$ cat config.mk
export PLATFORM = ihp-sg13g2
export DESIGN_NAME = cdc_tx_scheduler
export DESIGN_NICKNAME = d
export VERILOG_FILES = /design/src/rtl/cdc_pkg.sv /design/src/rtl/cdc_ack_sync.sv /design/src/rtl/cdc_tx_scheduler.sv
export SDC_FILE = /design/constraint.sdc
export NUM_CORES = 1
export LEC_CHECK = 0
export ABC_AREA = 1
export BUFFER_PORTS_ARGS = -buffer_cell sg13g2_buf_1
export CORE_UTILIZATION = 54
export DETAILED_ROUTE_END_ITERATION = 10
export PLACE_DENSITY = 0.9
export SYNTH_ARGS = -nofsm -noshare
export SYNTH_HDL_FRONTEND = slang
export SYNTH_HIERARCHICAL = 1
export SYNTH_SLANG_ARGS = --single-unit
export TNS_END_PERCENT = 50
$ cat constraint.sdc
create_clock -name clk -period 3 [get_ports clk]
set_input_delay 0.15 -clock clk [delete_from_list [all_inputs] [get_ports clk]]
set_output_delay 0.15 -clock clk [all_outputs]
set_load 0.02 [all_outputs]
$ cat src/rtl/cdc_pkg.sv
// cdc_pkg: shared types and constants for the source-side CDC transfer scheduler.
//   cdc_state_e     : handshake FSM states (IDLE, REQ_HI, REQ_LO).
//   DEF_SYNC_STAGES : default depth of the incoming ack synchroniser.
//   DEF_TIMEOUT_CYC : default per-phase handshake budget (used with CDC_TIMEOUT_EN).
//   clog2()         : ceiling log2, usable in parameter and port width expressions.
package cdc_pkg;

  typedef enum logic [1:0] {
    IDLE   = 2'd0,
    REQ_HI = 2'd1,
    REQ_LO = 2'd2
  } cdc_state_e;

  localparam int unsigned DEF_SYNC_STAGES = 32'd2;
  localparam int unsigned DEF_TIMEOUT_CYC = 32'd1023;

  function automatic int unsigned clog2(input int unsigned n);
    int unsigned r;
    int unsigned v;
    r = 32'd0;
    v = n - 32'd1;
    while (v != 32'd0) begin
      r = r + 32'd1;
      v = v >> 1;
    end
    return r;
  endfunction

endpackage

$ cat src/rtl/cdc_ack_sync.sv
// cdc_ack_sync: STAGES-deep flop synchroniser for a single asynchronous level.
// Ports:
//   clk     in  destination-domain clock
//   rst     in  asynchronous active-high reset (chain clears to 0)
//   async_i in  level from the other clock domain
//   sync_o  out synchronised level, STAGES clock edges after async_i changes
module cdc_ack_sync
  import cdc_pkg::*;
#(
  parameter int unsigned STAGES = DEF_SYNC_STAGES
) (
  input  logic clk,
  input  logic rst,
  input  logic async_i,
  output logic sync_o
);

  logic [STAGES-1:0] chain_q;

  // Shift the asynchronous level through the flop chain.
  always_ff @(posedge clk or posedge rst) begin
    if (rst) begin
      chain_q <= '0;
    end else begin
      chain_q <= {chain_q[STAGES-2:0], async_i};
    end
  end

  assign sync_o = chain_q[STAGES-1];

endmodule

$ cat src/rtl/cdc_tx_scheduler.sv
// cdc_tx_scheduler: shares one multi-bit CDC channel among NREQ requesters.
// Round-robin picks a requester, latches its word and runs a 4-phase level
// req/ack handshake; the far-side ack is synchronised internally.
// Optional feature macro: CDC_TIMEOUT_EN (per-phase handshake timeout with
// sticky err_timeout). Without it the handshake waits forever and
// err_timeout is tied low.
// Ports:
//   clk, reset  : source clock, asynchronous active-high reset
//   req_valid   : per-requester request, held until req_ready
//   req_data    : packed words, requester i at [i*DW +: DW]
//   req_ready   : one-cycle one-hot accept pulse
//   xfer_data   : word to far domain, stable while xfer_req=1
//   xfer_req    : registered level request to far domain
//   xfer_ack    : asynchronous level ack from far domain
//   busy        : high whenever the FSM is not IDLE
//   grant_idx   : index of the last granted requester
//   err_timeout : sticky handshake-timeout flag
module cdc_tx_scheduler
  import cdc_pkg::*;
#(
  parameter int unsigned NREQ        = 32'd4,
  parameter int unsigned DW          = 32'd8,
  parameter int unsigned SYNC_STAGES = DEF_SYNC_STAGES,
  parameter int unsigned TIMEOUT_CYC = DEF_TIMEOUT_CYC
) (
  input  logic                     clk,
  input  logic                     reset,
  input  logic [NREQ-1:0]          req_valid,
  input  logic [NREQ*DW-1:0]       req_data,
  output logic [NREQ-1:0]          req_ready,
  output logic [DW-1:0]            xfer_data,
  output logic                     xfer_req,
  input  logic                     xfer_ack,
  output logic                     busy,
  output logic [clog2(NREQ)-1:0]   grant_idx,
  output logic                     err_timeout
);

  localparam int unsigned GW = clog2(NREQ);

  cdc_state_e        state_q;
  logic [GW-1:0]     rr_ptr_q;
  logic [NREQ-1:0]   req_ready_q;
  logic [DW-1:0]     xfer_data_q;
  logic              xfer_req_q;
  logic              busy_q;
  logic [GW-1:0]     grant_idx_q;
  logic              ack_s;
  logic [GW-1:0]     pick_s;

  // First valid index at or above ptr; wraps to the lowest valid index otherwise.
  function automatic logic [GW-1:0] rr_pick(input logic [NREQ-1:0] v, input logic [GW-1:0] ptr);
    logic [NREQ-1:0] upper;
    logic [NREQ-1:0] pool;
    rr_pick = '0;
    upper = v & ~((NREQ'(1) << ptr) - NREQ'(1));
    pool = (upper != '0) ? upper : v;
    for (int i = NREQ - 1; i >= 0; i--) begin
      if (pool[i]) begin
        rr_pick = GW'(i);
      end
    end
  endfunction

  cdc_ack_sync #(
    .STAGES (SYNC_STAGES)
  ) u_ack_sync (
    .clk     (clk),
    .rst     (reset),
    .async_i (xfer_ack),
    .sync_o  (ack_s)
  );

  assign pick_s = rr_pick(req_valid, rr_ptr_q);

`ifdef CDC_TIMEOUT_EN
  localparam int unsigned CNT_W = clog2(TIMEOUT_CYC + 32'd1);
  logic [CNT_W-1:0] tmo_cnt_q;
  logic             err_timeout_q;
  logic             hs_step_s;
  logic             tmo_hit_s;

  // A phase change restarts the budget for the new phase.
  assign hs_step_s = ((state_q == REQ_HI) && ack_s) || ((state_q == REQ_LO) && !ack_s);
  // Fires on the last cycle of the budget so xfer_req is high for exactly TIMEOUT_CYC cycles.
  assign tmo_hit_s = (state_q != IDLE) && (tmo_cnt_q == CNT_W'(TIMEOUT_CYC - 32'd1));
  assign err_timeout = err_timeout_q;
`else
  localparam int unsigned UNUSED_TIMEOUT_CYC = TIMEOUT_CYC;
  assign err_timeout = 1'b0;
`endif

  // Handshake FSM with registered outputs.
  always_ff @(posedge clk or posedge reset) begin
    if (reset) begin
      state_q     <= IDLE;
      rr_ptr_q    <= '0;
      req_ready_q <= '0;
      xfer_data_q <= '0;
      xfer_req_q  <= 1'b0;
      busy_q      <= 1'b0;
      grant_idx_q <= '0;
`ifdef CDC_TIMEOUT_EN
      tmo_cnt_q     <= '0;
      err_timeout_q <= 1'b0;
`endif
    end else begin
      req_ready_q <= '0;
      case (state_q)
        IDLE: begin
          // A still-high synchronised ack is left over from an earlier transfer; wait it out.
          if ((req_valid != '0) && !ack_s) begin
            xfer_data_q <= req_data[int'(pick_s) * DW +: DW];
            grant_idx_q <= pick_s;
            req_ready_q <= NREQ'(1) << pick_s;
            xfer_req_q  <= 1'b1;
            busy_q      <= 1'b1;
            rr_ptr_q    <= (pick_s == GW'(NREQ - 32'd1)) ? '0 : pick_s + GW'(1);
            state_q     <= REQ_HI;
          end
        end
        REQ_HI: begin
          if (ack_s) begin
            xfer_req_q <= 1'b0;
            state_q    <= REQ_LO;
          end
        end
        REQ_LO: begin
          if (!ack_s) begin
            busy_q  <= 1'b0;
            state_q <= IDLE;
          end
        end
        default: begin
          xfer_req_q <= 1'b0;
          busy_q     <= 1'b0;
          state_q    <= IDLE;
        end
      endcase
`ifdef CDC_TIMEOUT_EN
      // Abort overrides whatever the phase logic above decided.
      if (tmo_hit_s) begin
        xfer_req_q    <= 1'b0;
        busy_q        <= 1'b0;
        err_timeout_q <= 1'b1;
        state_q       <= IDLE;
        tmo_cnt_q     <= '0;
      end else if ((state_q == IDLE) || hs_step_s) begin
        tmo_cnt_q <= '0;
      end else begin
        tmo_cnt_q <= tmo_cnt_q + CNT_W'(1);
      end
`endif
    end
  end

  assign req_ready = req_ready_q;
  assign xfer_data = xfer_data_q;
  assign xfer_req  = xfer_req_q;
  assign busy      = busy_q;
  assign grant_idx = grant_idx_q;

endmodule

==> results.md, run 1 <==
Outcome:
- The flow ran to the end, and the final reports show no timing, DRC or antenna violations.

STA:
- In this run the tightest slew margin relative to its limit is 88.1%.
- At the pin with the least slew margin, the transition time is 299 ps.
- The largest clock skew in the final design is 4.99 ps.
- For the final routed database, the setup TNS stands at 0 ps.
- Setup violations remaining at the end of the flow were counted as 0.
- The count of final max-slew check failures is 0.
- Setup repair after global routing left no endpoint under its margin.
- The number of max-fanout violations in the final report was 0.
- Static timing analysis puts the maximum clock frequency at 0.717 GHz.
- Of the available clock period, the critical path in the final layout requires 46.5%.
- The number of hold-slack violations in the final timing report is 0.
- For the finished layout, the period the worst path requires is 1390 ps.

Global routing:
- Summed over all layers, the global routing overflow is 0.
- Entering global routing, the biggest net connects 9 pins.
- The number of antenna violations at the first check in global routing is 0.
- Global routing consumed, over all layers together, 7.14% of the routing resources.
- The first global-routing pass estimated 7.75 mm of wire.
- The via count of the first global-routing pass came to 1277.

Worst setup path:
- The launch instance of the worst register-to-register path is rr_ptr_q[1].
- The endpoint required time on the critical path is 3070 ps.
- The cell occurring most often along the worst timing path is sg13g2_nand2_1.
- Walking the worst path, the cells encountered are nand2_2, nand2_1, nand2_1, a21oi_1, nand2_1, nand3_1, buf_1, nand3_1, nand2_1, nor2_1, nor2b_1.
- Among all stages on the critical path, the largest delay is contributed by sg13g2_dfrbpq_1.
- By startpoint and endpoint, the worst setup path is classified as reg -> reg.
- The reg2reg setup slack is 1610 ps.
- The top fanout value on the critical path is 8.
- The number of cells traversed by the worst register-to-register path is 11.
- The maximum single-stage delay on the critical path is 230 ps.
- STA classifies the critical path startpoint as a register.
- The endpoint identified for the worst register-to-register timing path is xfer_data[1].
- At the worst endpoint, the arrival time is 1470 ps.
- STA classifies the critical path endpoint as a register.

Worst hold path:
- The type of the most critical hold path is in -> reg.
- Counting instances, the worst hold path has a depth of 1.
- The worst hold endpoint is u_ack_sync/chain_q[0].
- The startpoint of the tightest hold check path is xfer_ack.

Clock network:
- In this run the deepest clock path goes through 2 buffers.
- The clock slew at the register clock pins of the worst setup and hold paths is 60 ps.
- The number of buffers inserted to repair setup after CTS is 0.
- CTS placed an instance of sg13g2_buf_2 at the clock tree root.
- The H-tree depth reported by CTS is 2.
- The number of clock buffers inserted by TritonCTS is 5.
- The number of hold buffers added after CTS was 0.
- The tree built by TritonCTS fans out to 22 sinks.
- The clock tree from TritonCTS is done.
- After clock tree synthesis, the repair step resized 0 gates.
- The insertion delay of the later-clocked pin in the worst-skew pair is 190 ps.

Synthesis:
- The cell taking the most area after synthesis is sg13g2_dfrbpq_1.
- The cell count after synthesis came out at 158.
- In this run the biggest area consumer among cell types represents 46.2% of the synthesized area.
- The cell area after technology mapping is 2330 um2.
- By area the synthesized netlist is led by sg13g2_dfrbpq_1 (46%), sg13g2_nand2_1 (8.4%), sg13g2_nand4_1 (7.5%).
- After synthesis, the netlist uses 24 different library cells.
- After synthesis, the mean cell area works out to 14.8 um2.
- The sequential area share after synthesis is 46.2%.
- The number of synthesized register bits is 22.
- The count of yosys warnings during synthesis is 4.
- Counting every net in the synthesized netlist gives 197.

Final layout:
- In the final layout, flip-flops and latches occupy 1080 um2.
- The area growth from synthesis to layout is 18.3%.
- In the final layout, the multi-input gates occupy 1050 um2.
- The layout net count is 261.
- The design area is 2760 um2.
- The number of fill cells is 235.
- The antenna diode instance count is 0.
- The share of final-layout standard cells stronger than drive strength 1 is 10.4%.

Power and ir drop:
- The leakage dissipation is 99.5 nW.
- The worst supply voltage drop on vdd is 2.83 mV.
- The total power per unit cell area is 388 nW/um2.

Die:
- Pin placement for this block handled 56 I/O pins.
- The number of well-tap cells placed is 0.
- The floorplan step defined a core boundary enclosing 4190 um2.
- In this run the core area contains 17 standard-cell rows.
- The die area is 10100 um2.
- The starting density of the core is 55.6%.
- Measured along the x axis, the die boundary spans 101 um.
- In this run the vertical extent of the chip is 101 um.

Detailed routing:
- The final layout contains routed wiring with a total length of 4.87 mm.
- After the first detailed-routing iteration, the DRC count stood at 119.
- The number of DRC violations after detailed routing is 0.
- The residual antenna-violating net count after detailed routing is 0.
- In the routed layout, each cell is associated on average with a via count of 5.47.
- The overall via count from detail_route is 1214.
- The first detailed-routing pass took 4 iterations.
- After detailed routing, the average wire length per cell comes to 21.9 um.

Placed design:
- At the end of routability-driven placement, the weighted congestion stood at 0.569.
- The standard cell area after detailed placement is 2700 um2.
- The detailed placer's ending HPWL is 4.09 mm.
- The number of port buffers is 54.

Run:
- Max-cap violations in this run came to 0.
==> how the worst max path moves through the flow <==
stage	startpoint	to	slack [ps]
floorplan	rr_ptr_q[1]	xfer_data[7]	1990
global placement	req_valid[2]	xfer_data[3]	1720
detailed placement	rr_ptr_q[0]	xfer_data[5]	1650
CTS	rr_ptr_q[1]	xfer_data[1]	1610
global route	rr_ptr_q[1]	xfer_data[2]	1450
finish	rr_ptr_q[1]	xfer_data[1]	1610
==> cells in the mapped netlist <==
master	instances
sg13g2_nand2_1	27
sg13g2_dfrbpq_1	22
sg13g2_nand3_1	18
sg13g2_nand4_1	16
sg13g2_nor2_1	13
sg13g2_inv_1	9
sg13g2_nor2b_1	9
sg13g2_a21oi_1	6
sg13g2_nand2b_2	5
sg13g2_o21ai_1	5
sg13g2_nand2_2	4
sg13g2_buf_2	3
sg13g2_buf_4	3
sg13g2_inv_2	3
sg13g2_nand2b_1	3
sg13g2_buf_1	2
sg13g2_inv_4	2
sg13g2_nor4_2	2
sg13g2_a21o_1	1
sg13g2_buf_8	1
sg13g2_nor2_2	1
sg13g2_nor3_1	1
sg13g2_nor3_2	1
sg13g2_tielo	1
==> logic make-up after synthesis <==
logic type | synth area share, %
other | 0.311
buffers and inverters | 8.64
DFF | 46.2
AOI/OAI and AO/OA | 4.82
and+or+nand+nor | 40.0
==> layer usage <==
metal   wire length [um]  up-vias  GRT usage [%]
Metal5                 0        -              0
Metal4               122        0              0
Metal3              1950       20           10.4
Metal2              2800      526           19.3
Metal1                 -      668              -
==> stage by stage <==
| step | std cells | power (mW) | hold slack (ps) | worst slack (ps) | utilization [%] |
|---|---|---|---|---|---|
| 6_report | 222 | 1.07 | 38.4 | 1610 | 65.7 |
| 4_1_cts | 222 | 1.08 | 35.0 | 1610 | 65.7 |
| 2_1_floorplan | 158 | 0.880 | 182 | 1990 | - |
| 5_1_grt | 222 | 1.14 | 22.2 | 1450 | 65.7 |
| 3_3_place_gp | 215 | 0.972 | 188 | 1720 | 64.4 |
| 3_5_place_dp | 215 | 0.982 | 192 | 1650 | 64.4 |
==> state kept, by name, indices dropped and copies added (netlist names) <==
register and count:
busy 1, req_ready 4, state_q 2, xfer_data 8, u_ack_sync/chain_q 2, grant_idx 2, xfer_req 1, rr_ptr_q 2
==> final cells by class <==
cell class / instances / area share [%]
clock buffers: 5 / 1.64
clock inverters: 2 / 0.395
flip-flops and latches: 22 / 39.1
multi-input cells: 112 / 37.9
repair buffers: 66 / 17.4
tie cells: 1 / 0.263
inverters: 14 / 3.36
==> layout by cell type, fill, tap and decap left out <==
cell,n
sg13g2_nor3_2,1
sg13g2_inv_1,11
sg13g2_nor4_2,2
sg13g2_tielo,1
sg13g2_nor3_1,1
sg13g2_a21o_1,1
sg13g2_a21oi_1,6
sg13g2_inv_4,2
sg13g2_nor2_1,13
sg13g2_nor2_2,1
sg13g2_buf_1,66
sg13g2_nor2b_1,9
sg13g2_nand2_1,27
sg13g2_nand2_2,4
sg13g2_nand2b_1,3
sg13g2_o21ai_1,5
sg13g2_dfrbpq_1,22
sg13g2_inv_2,3
sg13g2_buf_2,5
sg13g2_nand4_1,16
sg13g2_nand3_1,18
sg13g2_nand2b_2,5
==> critical path, delay by kind of cell, from the launching register on <==
family                 cells  cell delay (ps)
buffers and inverters      1              200
AO/OA/AOI/OAI              1               70
AND/OR/NAND/NOR            9              790
flip-flops                 1              230
==> power by group <==
part           switching (mW)  internal, mW
combinational           0.231         0.156
sequential             0.0412         0.547
clock                  0.0589        0.0353
Note: power is estimated with default switching activity, not from simulation.
==> run 2: changes to the inputs <==
--- a/config.mk
+++ b/config.mk
@@ -5,11 +5,11 @@
 export SDC_FILE = /design/constraint.sdc
 export NUM_CORES = 1
 export LEC_CHECK = 0
-export ABC_AREA = 1
+export ABC_AREA = 0
 export BUFFER_PORTS_ARGS = -buffer_cell sg13g2_buf_1
-export CORE_UTILIZATION = 54
+export CORE_UTILIZATION = 45
 export DETAILED_ROUTE_END_ITERATION = 10
-export PLACE_DENSITY = 0.9
+export PLACE_DENSITY = 0.8
 export SYNTH_ARGS = -nofsm -noshare
 export SYNTH_HDL_FRONTEND = slang
 export SYNTH_HIERARCHICAL = 1
==> constraint.sdc (replaced) <==
create_clock -name clk -period 1.22 [get_ports clk]
set_input_delay 0.061 -clock clk [delete_from_list [all_inputs] [get_ports clk]]
set_output_delay 0.061 -clock clk [all_outputs]
set_load 0.02 [all_outputs]
==> run 2 against run 1 <==
Compared with the run above: core utilization decreased by 6.3 points; clock skew about the same; global-route usage decreased by 0.34 points; first-iteration DRC count decreased by 41%; critical path type unchanged; critical endpoint is now xfer_data[6]; largest cell class unchanged.
==> results.md, run 2 <==
Worst setup path:
- The critical path is of the reg -> reg type.
- Data arrives at the worst endpoint at 1170 ps.
- The top fanout value on the critical path is 8.
- STA puts the critical path data required time at 1290 ps.
- The startpoint kind of the worst setup timing path is a register.
- The worst setup path is captured at a register.
- Setup slack on the worst reg-to-reg path comes out at 120 ps.

Die:
- The total area inside the core boundary comes to 4870 um2.
- The number of primary I/O pins is 56.
- The die covers 11400 um2.
- The height of the die is 107 um.
- The initialized floorplan defines 18 standard-cell rows.
- The starting density of the core is 47.8%.
- The die width is 107 um.
- The number of well-tap cells placed is 0.

STA:
- The tightest hold path in the finished design has a slack of 22.7 ps.
- Clock skew on the completed layout was measured at 4.97 ps.
- The number of max-fanout violations in the final report is 0.
- The post-layout worst setup margin is 116 ps.
- In the finished design, the share of the clock period the worst path needs comes to 90.5%.
- The final setup TNS is 0 ps.
- The worst slew margin relative to its limit is 90.6%.
- Setup repair after global routing left no endpoint under its margin.
- The count of endpoints failing setup in the final report is 0.
- The count of final max-slew check failures was 0.
- The timing-limited maximum frequency is 0.906 GHz.
- The pin slew with the least headroom to its limit is 235 ps.
- The number of hold-slack violations in the final timing report is 0.
- For the finished layout, the period the worst path requires is 1100 ps.

Synthesis:
- Counting every instance in the synthesized netlist gives 147.
- After synthesis, the most frequently instantiated cells are sg13g2_dfrbpq_1 (22), sg13g2_nand2_1 (17), sg13g2_inv_1 (15).
- The count of yosys warnings during synthesis is 4.
- Sorting the synthesized cells by area gives the leading types as sg13g2_dfrbpq_1 (46%), sg13g2_a221oi_1 (6.9%), sg13g2_a21o_1 (5.5%).
- The number of nets handed over by synthesis was 186.
- The number of distinct library cells after synthesis is 28.
- The most common cell in the synthesized netlist is sg13g2_dfrbpq_1.
- The number of synthesized register bits is 22.
- The average size of a mapped cell is 15.8 um2.
- The synthesized design spends more area on one cell type than any other, namely sg13g2_dfrbpq_1.
- The cell area after technology mapping is 2320 um2.
- The share of the synthesized area in the top cell type is 46.4%.
- The predominant post-synthesis flop cell is sg13g2_dfrbpq_1.
- Sequential elements use 46.4% of the synthesized area.

Detailed routing:
- For this run, the detailed router's first-pass iteration total came to 4.
- The detailed router's first-iteration violation count is 70.
- The residual antenna-violating net count after detailed routing is 0.
- The detailed router placed 1275 vias in this run.
- After detailed routing, the number of remaining DRC violations is 0.
- The routed wire length is 5.36 mm.
- After detailed routing, the average wire length per cell comes to 24.1 um.
- The number of vias per cell after detailed routing is 5.74.

Clock network:
- In this run the deepest clock path goes through 2 buffers.
- CTS placed an instance of sg13g2_buf_4 at the clock tree root.
- TritonCTS built the clock tree.
- The H-tree depth reported by CTS is 2.
- The insertion delay of the later-clocked pin in the worst-skew pair is 200 ps.
- The number of clock buffers inserted by TritonCTS is 5.
- The number of clock sinks is 22.
- The clock slew at the register clock pins of the worst setup and hold paths is 50 ps.

Power and ir drop:
- The worst supply voltage drop on vdd is 6.47 mV.
- For this design the static power due to leakage is 138 nW.
- Dividing total power by cell area gives a power density of 874 nW/um2.

Global routing:
- Entering global routing, the biggest net connects 9 pins.
- The via count of the first global-routing pass is 1345.
- The number of antenna violations at the first check in global routing came to 0.
- In the global route stage, overall resource usage came out at 6.80%.
- The leftover overflow at the end of global routing is 0.
- The first global-routing pass estimated 8.34 mm of wire.

Final layout:
- The area growth from synthesis to layout is 24.4%.
- The library cells used most frequently in the layout, excluding fill and tap cells, are sg13g2_buf_1 (71), sg13g2_dfrbpq_1 (20), sg13g2_inv_1 (17), sg13g2_nand2_1 (17), sg13g2_a21oi_1 (12).
- At the end of the flow, the number of nets in the layout was 261.
- The library cell used most frequently in the layout, excluding fill and tap cells, is sg13g2_buf_1.
- The repair_antennas step left the layout with diodes totalling 0.
- In the final layout, the share of cells above drive strength 1 is 8.56%.
- The register with the most flip-flops in the layout has 8 of them.
- The final instance count without filler cells is 222.

Run:
- The tool flagged a number of max-cap violations equal to 0.

Placed design:
- The count of buffers added on input and output ports is 54.
- The detailed placer's ending HPWL is 4.48 mm.
- Prior to clock tree synthesis, the placed netlist has a worst setup slack of 12.0 ps.
- The placed instance count is 211.
- The global placer's final weighted congestion is 0.476.

Worst hold path:
- The worst hold path belongs to the class in -> reg.

Outcome:
- The flow ran to the end, and the final reports show no timing, DRC or antenna violations.
## run 2: changes by cell type after synthesis, sizes merged, moves of 6 or more
cell | previous run | this run
nand2 | 31 | 17
a221oi | 0 | 11
nor2 | 14 | 6
nand3 | 18 | 1
nand2b | 8 | 1
a21oi | 6 | 12
a21o | 1 | 10
nand4 | 16 | 0
a22oi | 0 | 9
## run 2: timing repair
item,CTS,global route
setup buffers,0,3
endpoints found under the setup margin,0,7
endpoints found under the hold margin,1,0
resized for setup,0,5
hold buffers,1,0
## run 2: where the power goes
part           internal (mW)  switching [mW]
sequential              1.28          0.0922
clock                  0.156           0.162
combinational          0.338           0.495
## run 2: final cells by class
class	count	area (um2)
clock buffers	5	72.6
clock inverters	2	10.9
fillers	263	1980
inverters	16	88.9
multi-input cells	98	1020
flip-flops and latches	22	1080
tie cells	1	7.26
repair buffers	78	611
## run 2: kinds of logic after synthesis
family	after synthesis	share of synthesized area [%]
DFF	22	46.4
and+or+nand+nor	47	18.8
other	1	0.312
xor gates and xnor gates	1	0.625
buffers and inverters	26	9.53
AOI/OAI and AO/OA	50	24.3
## run 2: layer usage
metal	up-vias	global-route usage, %	routed length, um	part of all wire [%]
Metal4	0	0	131	2.4
Metal2	569	16.4	2570	48
Metal1	683	-	-	-
Metal5	-	0	0	0
Metal3	23	11.3	2660	50
## run 2: final timing paths
check	startpoint	to	cells after the start
min in group asynchronous	reset	u_ack_sync/chain_q[0]	2
hold reg to reg	u_ack_sync/chain_q[0]	u_ack_sync/chain_q[1]	0
setup / recovery	state_q[0]	xfer_data[6]	5
max in group asynchronous	reset	xfer_data[6]	3
hold / removal	req_data[4]	xfer_data[4]	3
setup reg to reg	state_q[0]	xfer_data[6]	5
## run 2: per-stage QoR
step	cell area, um2	power (mW)	util [%]
2_1_floorplan	2320	1.91	-
3_5_place_dp	2760	2.19	56.6
3_3_place_gp	2760	2.17	56.6
6_report	2890	2.53	59.4
5_1_grt	2890	2.67	59.4
4_1_cts	2860	2.51	58.7
## run 2: critical path, cell delays in order, from the launching register on
cell             delay (ps)
sg13g2_dfrbpq_1         240
sg13g2_or4_2            310
sg13g2_buf_2            130
sg13g2_a21o_1           120
sg13g2_a221oi_1          90
sg13g2_a22oi_1           80
==> run 3: changes to the inputs <==
--- a/config.mk
+++ b/config.mk
@@ -7,9 +7,9 @@
 export LEC_CHECK = 0
 export ABC_AREA = 0
 export BUFFER_PORTS_ARGS = -buffer_cell sg13g2_buf_1
-export CORE_UTILIZATION = 45
+export CORE_UTILIZATION = 50
 export DETAILED_ROUTE_END_ITERATION = 10
-export PLACE_DENSITY = 0.8
+export PLACE_DENSITY = 0.84
 export SYNTH_ARGS = -nofsm -noshare
 export SYNTH_HDL_FRONTEND = slang
 export SYNTH_HIERARCHICAL = 1
==> constraint.sdc (replaced) <==
create_clock -name clk -period 1.24 [get_ports clk]
set_input_delay 0.062 -clock clk [delete_from_list [all_inputs] [get_ports clk]]
set_output_delay 0.062 -clock clk [all_outputs]
set_load 0.02 [all_outputs]
==> run 3 against run 2 <==
Compared with the run above: first-iteration DRC count grew to 2.8 times the previous value; hold slack worse by 5.8 ps; clock power is 25% lower; critical path type unchanged; count of clock-buffer cells in the layout stayed put; routed wire length is 5.8% higher.
==> results.md, run 3 (synthesis gave the netlist of run 2 again) <==
STA:
- Setup repair after global routing left no endpoint under its margin.
- The number of max-fanout violations in the final report is 0.
- Derived from the worst setup path, the maximum achievable clock frequency is 0.854 GHz.
- Setup violations remaining at the end of the flow were counted as 0.
- For the pin with the worst max-slew slack, the measured transition is 249 ps.
- In the final timing run, aggregate negative setup slack is 0 ps.
- Counting I/O delays and the setup requirement, the final critical path takes 1170 ps.
- The number of hold-slack violations in the final timing report was 0.
- Headroom to the max-slew limit came out at 90.1%.
- The share of the clock period used by the worst path after layout is 94.5%.
- Hold is met by 16.9 ps.
- The count of final max-slew check failures is 0.
- For the final database, setup skew stands at 17.7 ps.

Clock network:
- The H-tree generated during clock tree synthesis spans 2 levels.
- No sink is reached through more buffers than the 2 on the longest clock path.
- The clock tree from TritonCTS is done.
- The insertion delay of the later-clocked pin in the worst-skew pair is 210 ps.
- After clock tree synthesis, the clock-pin slew on the worst setup and hold paths is 80 ps.
- The number of clock sinks is 22.
- In this run the clock root is driven by a sg13g2_buf_2.
- In this run, CTS created clock tree buffers numbering 5.

Die:
- The number of primary I/O pins is 56.
- The flow inserted 0 tap cells.
- The count of standard-cell rows is 17.
- The height of the die is 103 um.
- The die width is 103 um.
- Once the floorplan was initialized, standard cells occupied 53.4% of the core.
- The core outline area is 4350 um2.
- The die area is 10600 um2.

Worst setup path:
- The worst path arrival time is 1240 ps.
- In this run the worst setup path begins at rr_ptr_q[0].
- The startpoint kind of the worst setup timing path is a register.
- Of all nets on the critical path, the largest fanout is 7.
- In this run the critical register-to-register path is launched from rr_ptr_q[0].
- At the worst endpoint, the required time is 1310 ps.
- STA classifies the critical path endpoint as a register.
- The critical path is of the reg -> reg type.

Detailed routing:
- Summing over every cut layer, the via total after detailed routing is 1402.
- The average wire per standard cell is 25.4 um.
- In the final routing, the length of wire on Metal2 measures 2.72 mm.
- The sum of Metal4 wire segment lengths after detailed routing is 347 um.
- The number of DRC violations after detailed routing is 0.
- The detail route stage leaves a number of antenna-violating nets equal to 0.
- The routed wire length is 5.67 mm.
- The Metal3 routed wirelength is 2.60 mm.
- The first TritonRoute pass finished after 4 iterations.
- The detailed router's first-iteration violation count is 197.
- The number of vias per cell after detailed routing is 6.29.

Final layout:
- The number of fill cells is 225.
- The area taken by multi-input logic gates is 1020 um2.
- Summing all flip-flop and latch instances after layout gives 1080 um2.
- The top cell types in the final layout, fill and taps aside, are sg13g2_buf_1 (73), sg13g2_dfrbpq_1 (20), sg13g2_inv_1 (17), sg13g2_nand2_1 (17), sg13g2_a21oi_1 (12).
- The library cell used most frequently in the layout, excluding fill and tap cells, is sg13g2_buf_1.
- The antenna diode instance count is 0.
- The area growth from synthesis to layout is 22.6%.
- After the last flow step, the layout net total stands at 262.
- The register with the most flip-flops in the layout has 8 of them.
- The share of final-layout standard cells stronger than drive strength 1 is 7.62%.

Run:
- The total of max-cap violations is 0.

Global routing:
- The maximum number of pins on one net before global-route repair is 9.
- The first global-routing pass estimated 8.86 mm of wire.
- The number of antenna violations at the first check in global routing is 0.
- The leftover overflow at the end of global routing is 0.
- The via count of the first global-routing pass is 1376.
- Global routing consumed, over all layers together, 7.62% of the routing resources.

Placed design:
- The global placer's final weighted congestion is 0.529.
- The detailed placer's ending HPWL is 4.58 mm.
- The number of port buffers is 54.

Power and ir drop:
- The analysis attributes to cell leakage a power of 108 nW.
- The worst supply voltage drop on vdd is 9.59 mV.
- In this run the power density over the cells is 838 nW/um2.

Worst hold path:
- The startpoint of the tightest hold check path is req_data[3].
- The path class of the tightest hold or removal check is in -> reg.

Outcome:
- The flow ran to the end, and the final reports show no timing, DRC or antenna violations.
run 3: cell types whose count changed in the layout (fill, tap and decap cells not counted):
cell and delta:
sg13g2_dlygate4sd3_1 +1, sg13g2_buf_8 -1, sg13g2_buf_4 -7, sg13g2_buf_2 +6, sg13g2_buf_1 +2
run 3: worst max-delay path, cell delays in order, from the launching register on:
cell and delay, ps:
sg13g2_dfrbpq_2 240, sg13g2_and2_1 110, sg13g2_a22oi_1 90, sg13g2_a221oi_1 260
sg13g2_buf_2 180, sg13g2_nand2_1 70, sg13g2_a22oi_1 70
run 3: routing by layer:
metal	part of all wire, %	track usage (%)	up-vias
Metal1	-	-	682
Metal2	48	19.8	646
Metal3	46	11.7	74
Metal4	6.1	0	0
Metal5	0	0	-
run 3: worst paths after layout:
kind | to | slack [ps] | cells past startpoint
max | xfer_data[0] | 70 | 6
min | xfer_data[3] | 20 | 3
max reg2reg | xfer_data[0] | 70 | 6
min reg2reg | u_ack_sync/chain_q[1] | 210 | 0
max in group asynchronous | xfer_data[5] | 730 | 3
min in group asynchronous | u_ack_sync/chain_q[0] | 70 | 2
run 3: what timing repair did:
item / in CTS / in global routing
hold buffers: 1 / 1
endpoints found under the setup margin: 0 / 8
setup buffers: 0 / 3
endpoints found under the hold margin: 1 / 1
gates resized for setup: 0 / 4
run 3: power breakdown:
| part | total, mW | internal (mW) | switching, mW |
|---|---|---|---|
| combinational | 0.800 | 0.307 | 0.493 |
| sequential | 1.35 | 1.26 | 0.0954 |
| clock | 0.239 | 0.0855 | 0.154 |
| total | 2.39 | 1.65 | 0.742 |
run 3: per-stage QoR:
step           instances  power, mW  instance area (um2)  worst slack [ps]  util [%]
3_5_place_dp         211       2.12                 2730              39.5      62.8
3_3_place_gp         211       2.09                 2730              73.2      62.8
6_report             223       2.39                 2850              68.8      65.5
4_1_cts              219       2.35                 2810              35.8      64.5
2_1_floorplan        147       1.88                 2320               293         -
5_1_grt              223       2.52                 2850              6.93      65.5
run 3: cell type report:
class                           count  share of cell area (%)
Sequential cell                    22                    37.9
Multi-Input combinational cell     98                    35.7
Timing Repair Buffer               79                    21.0
Inverter                           16                    3.12
Clock buffer                        5                    1.59
Clock inverter                      2                   0.382
Tie cell                            1                   0.255
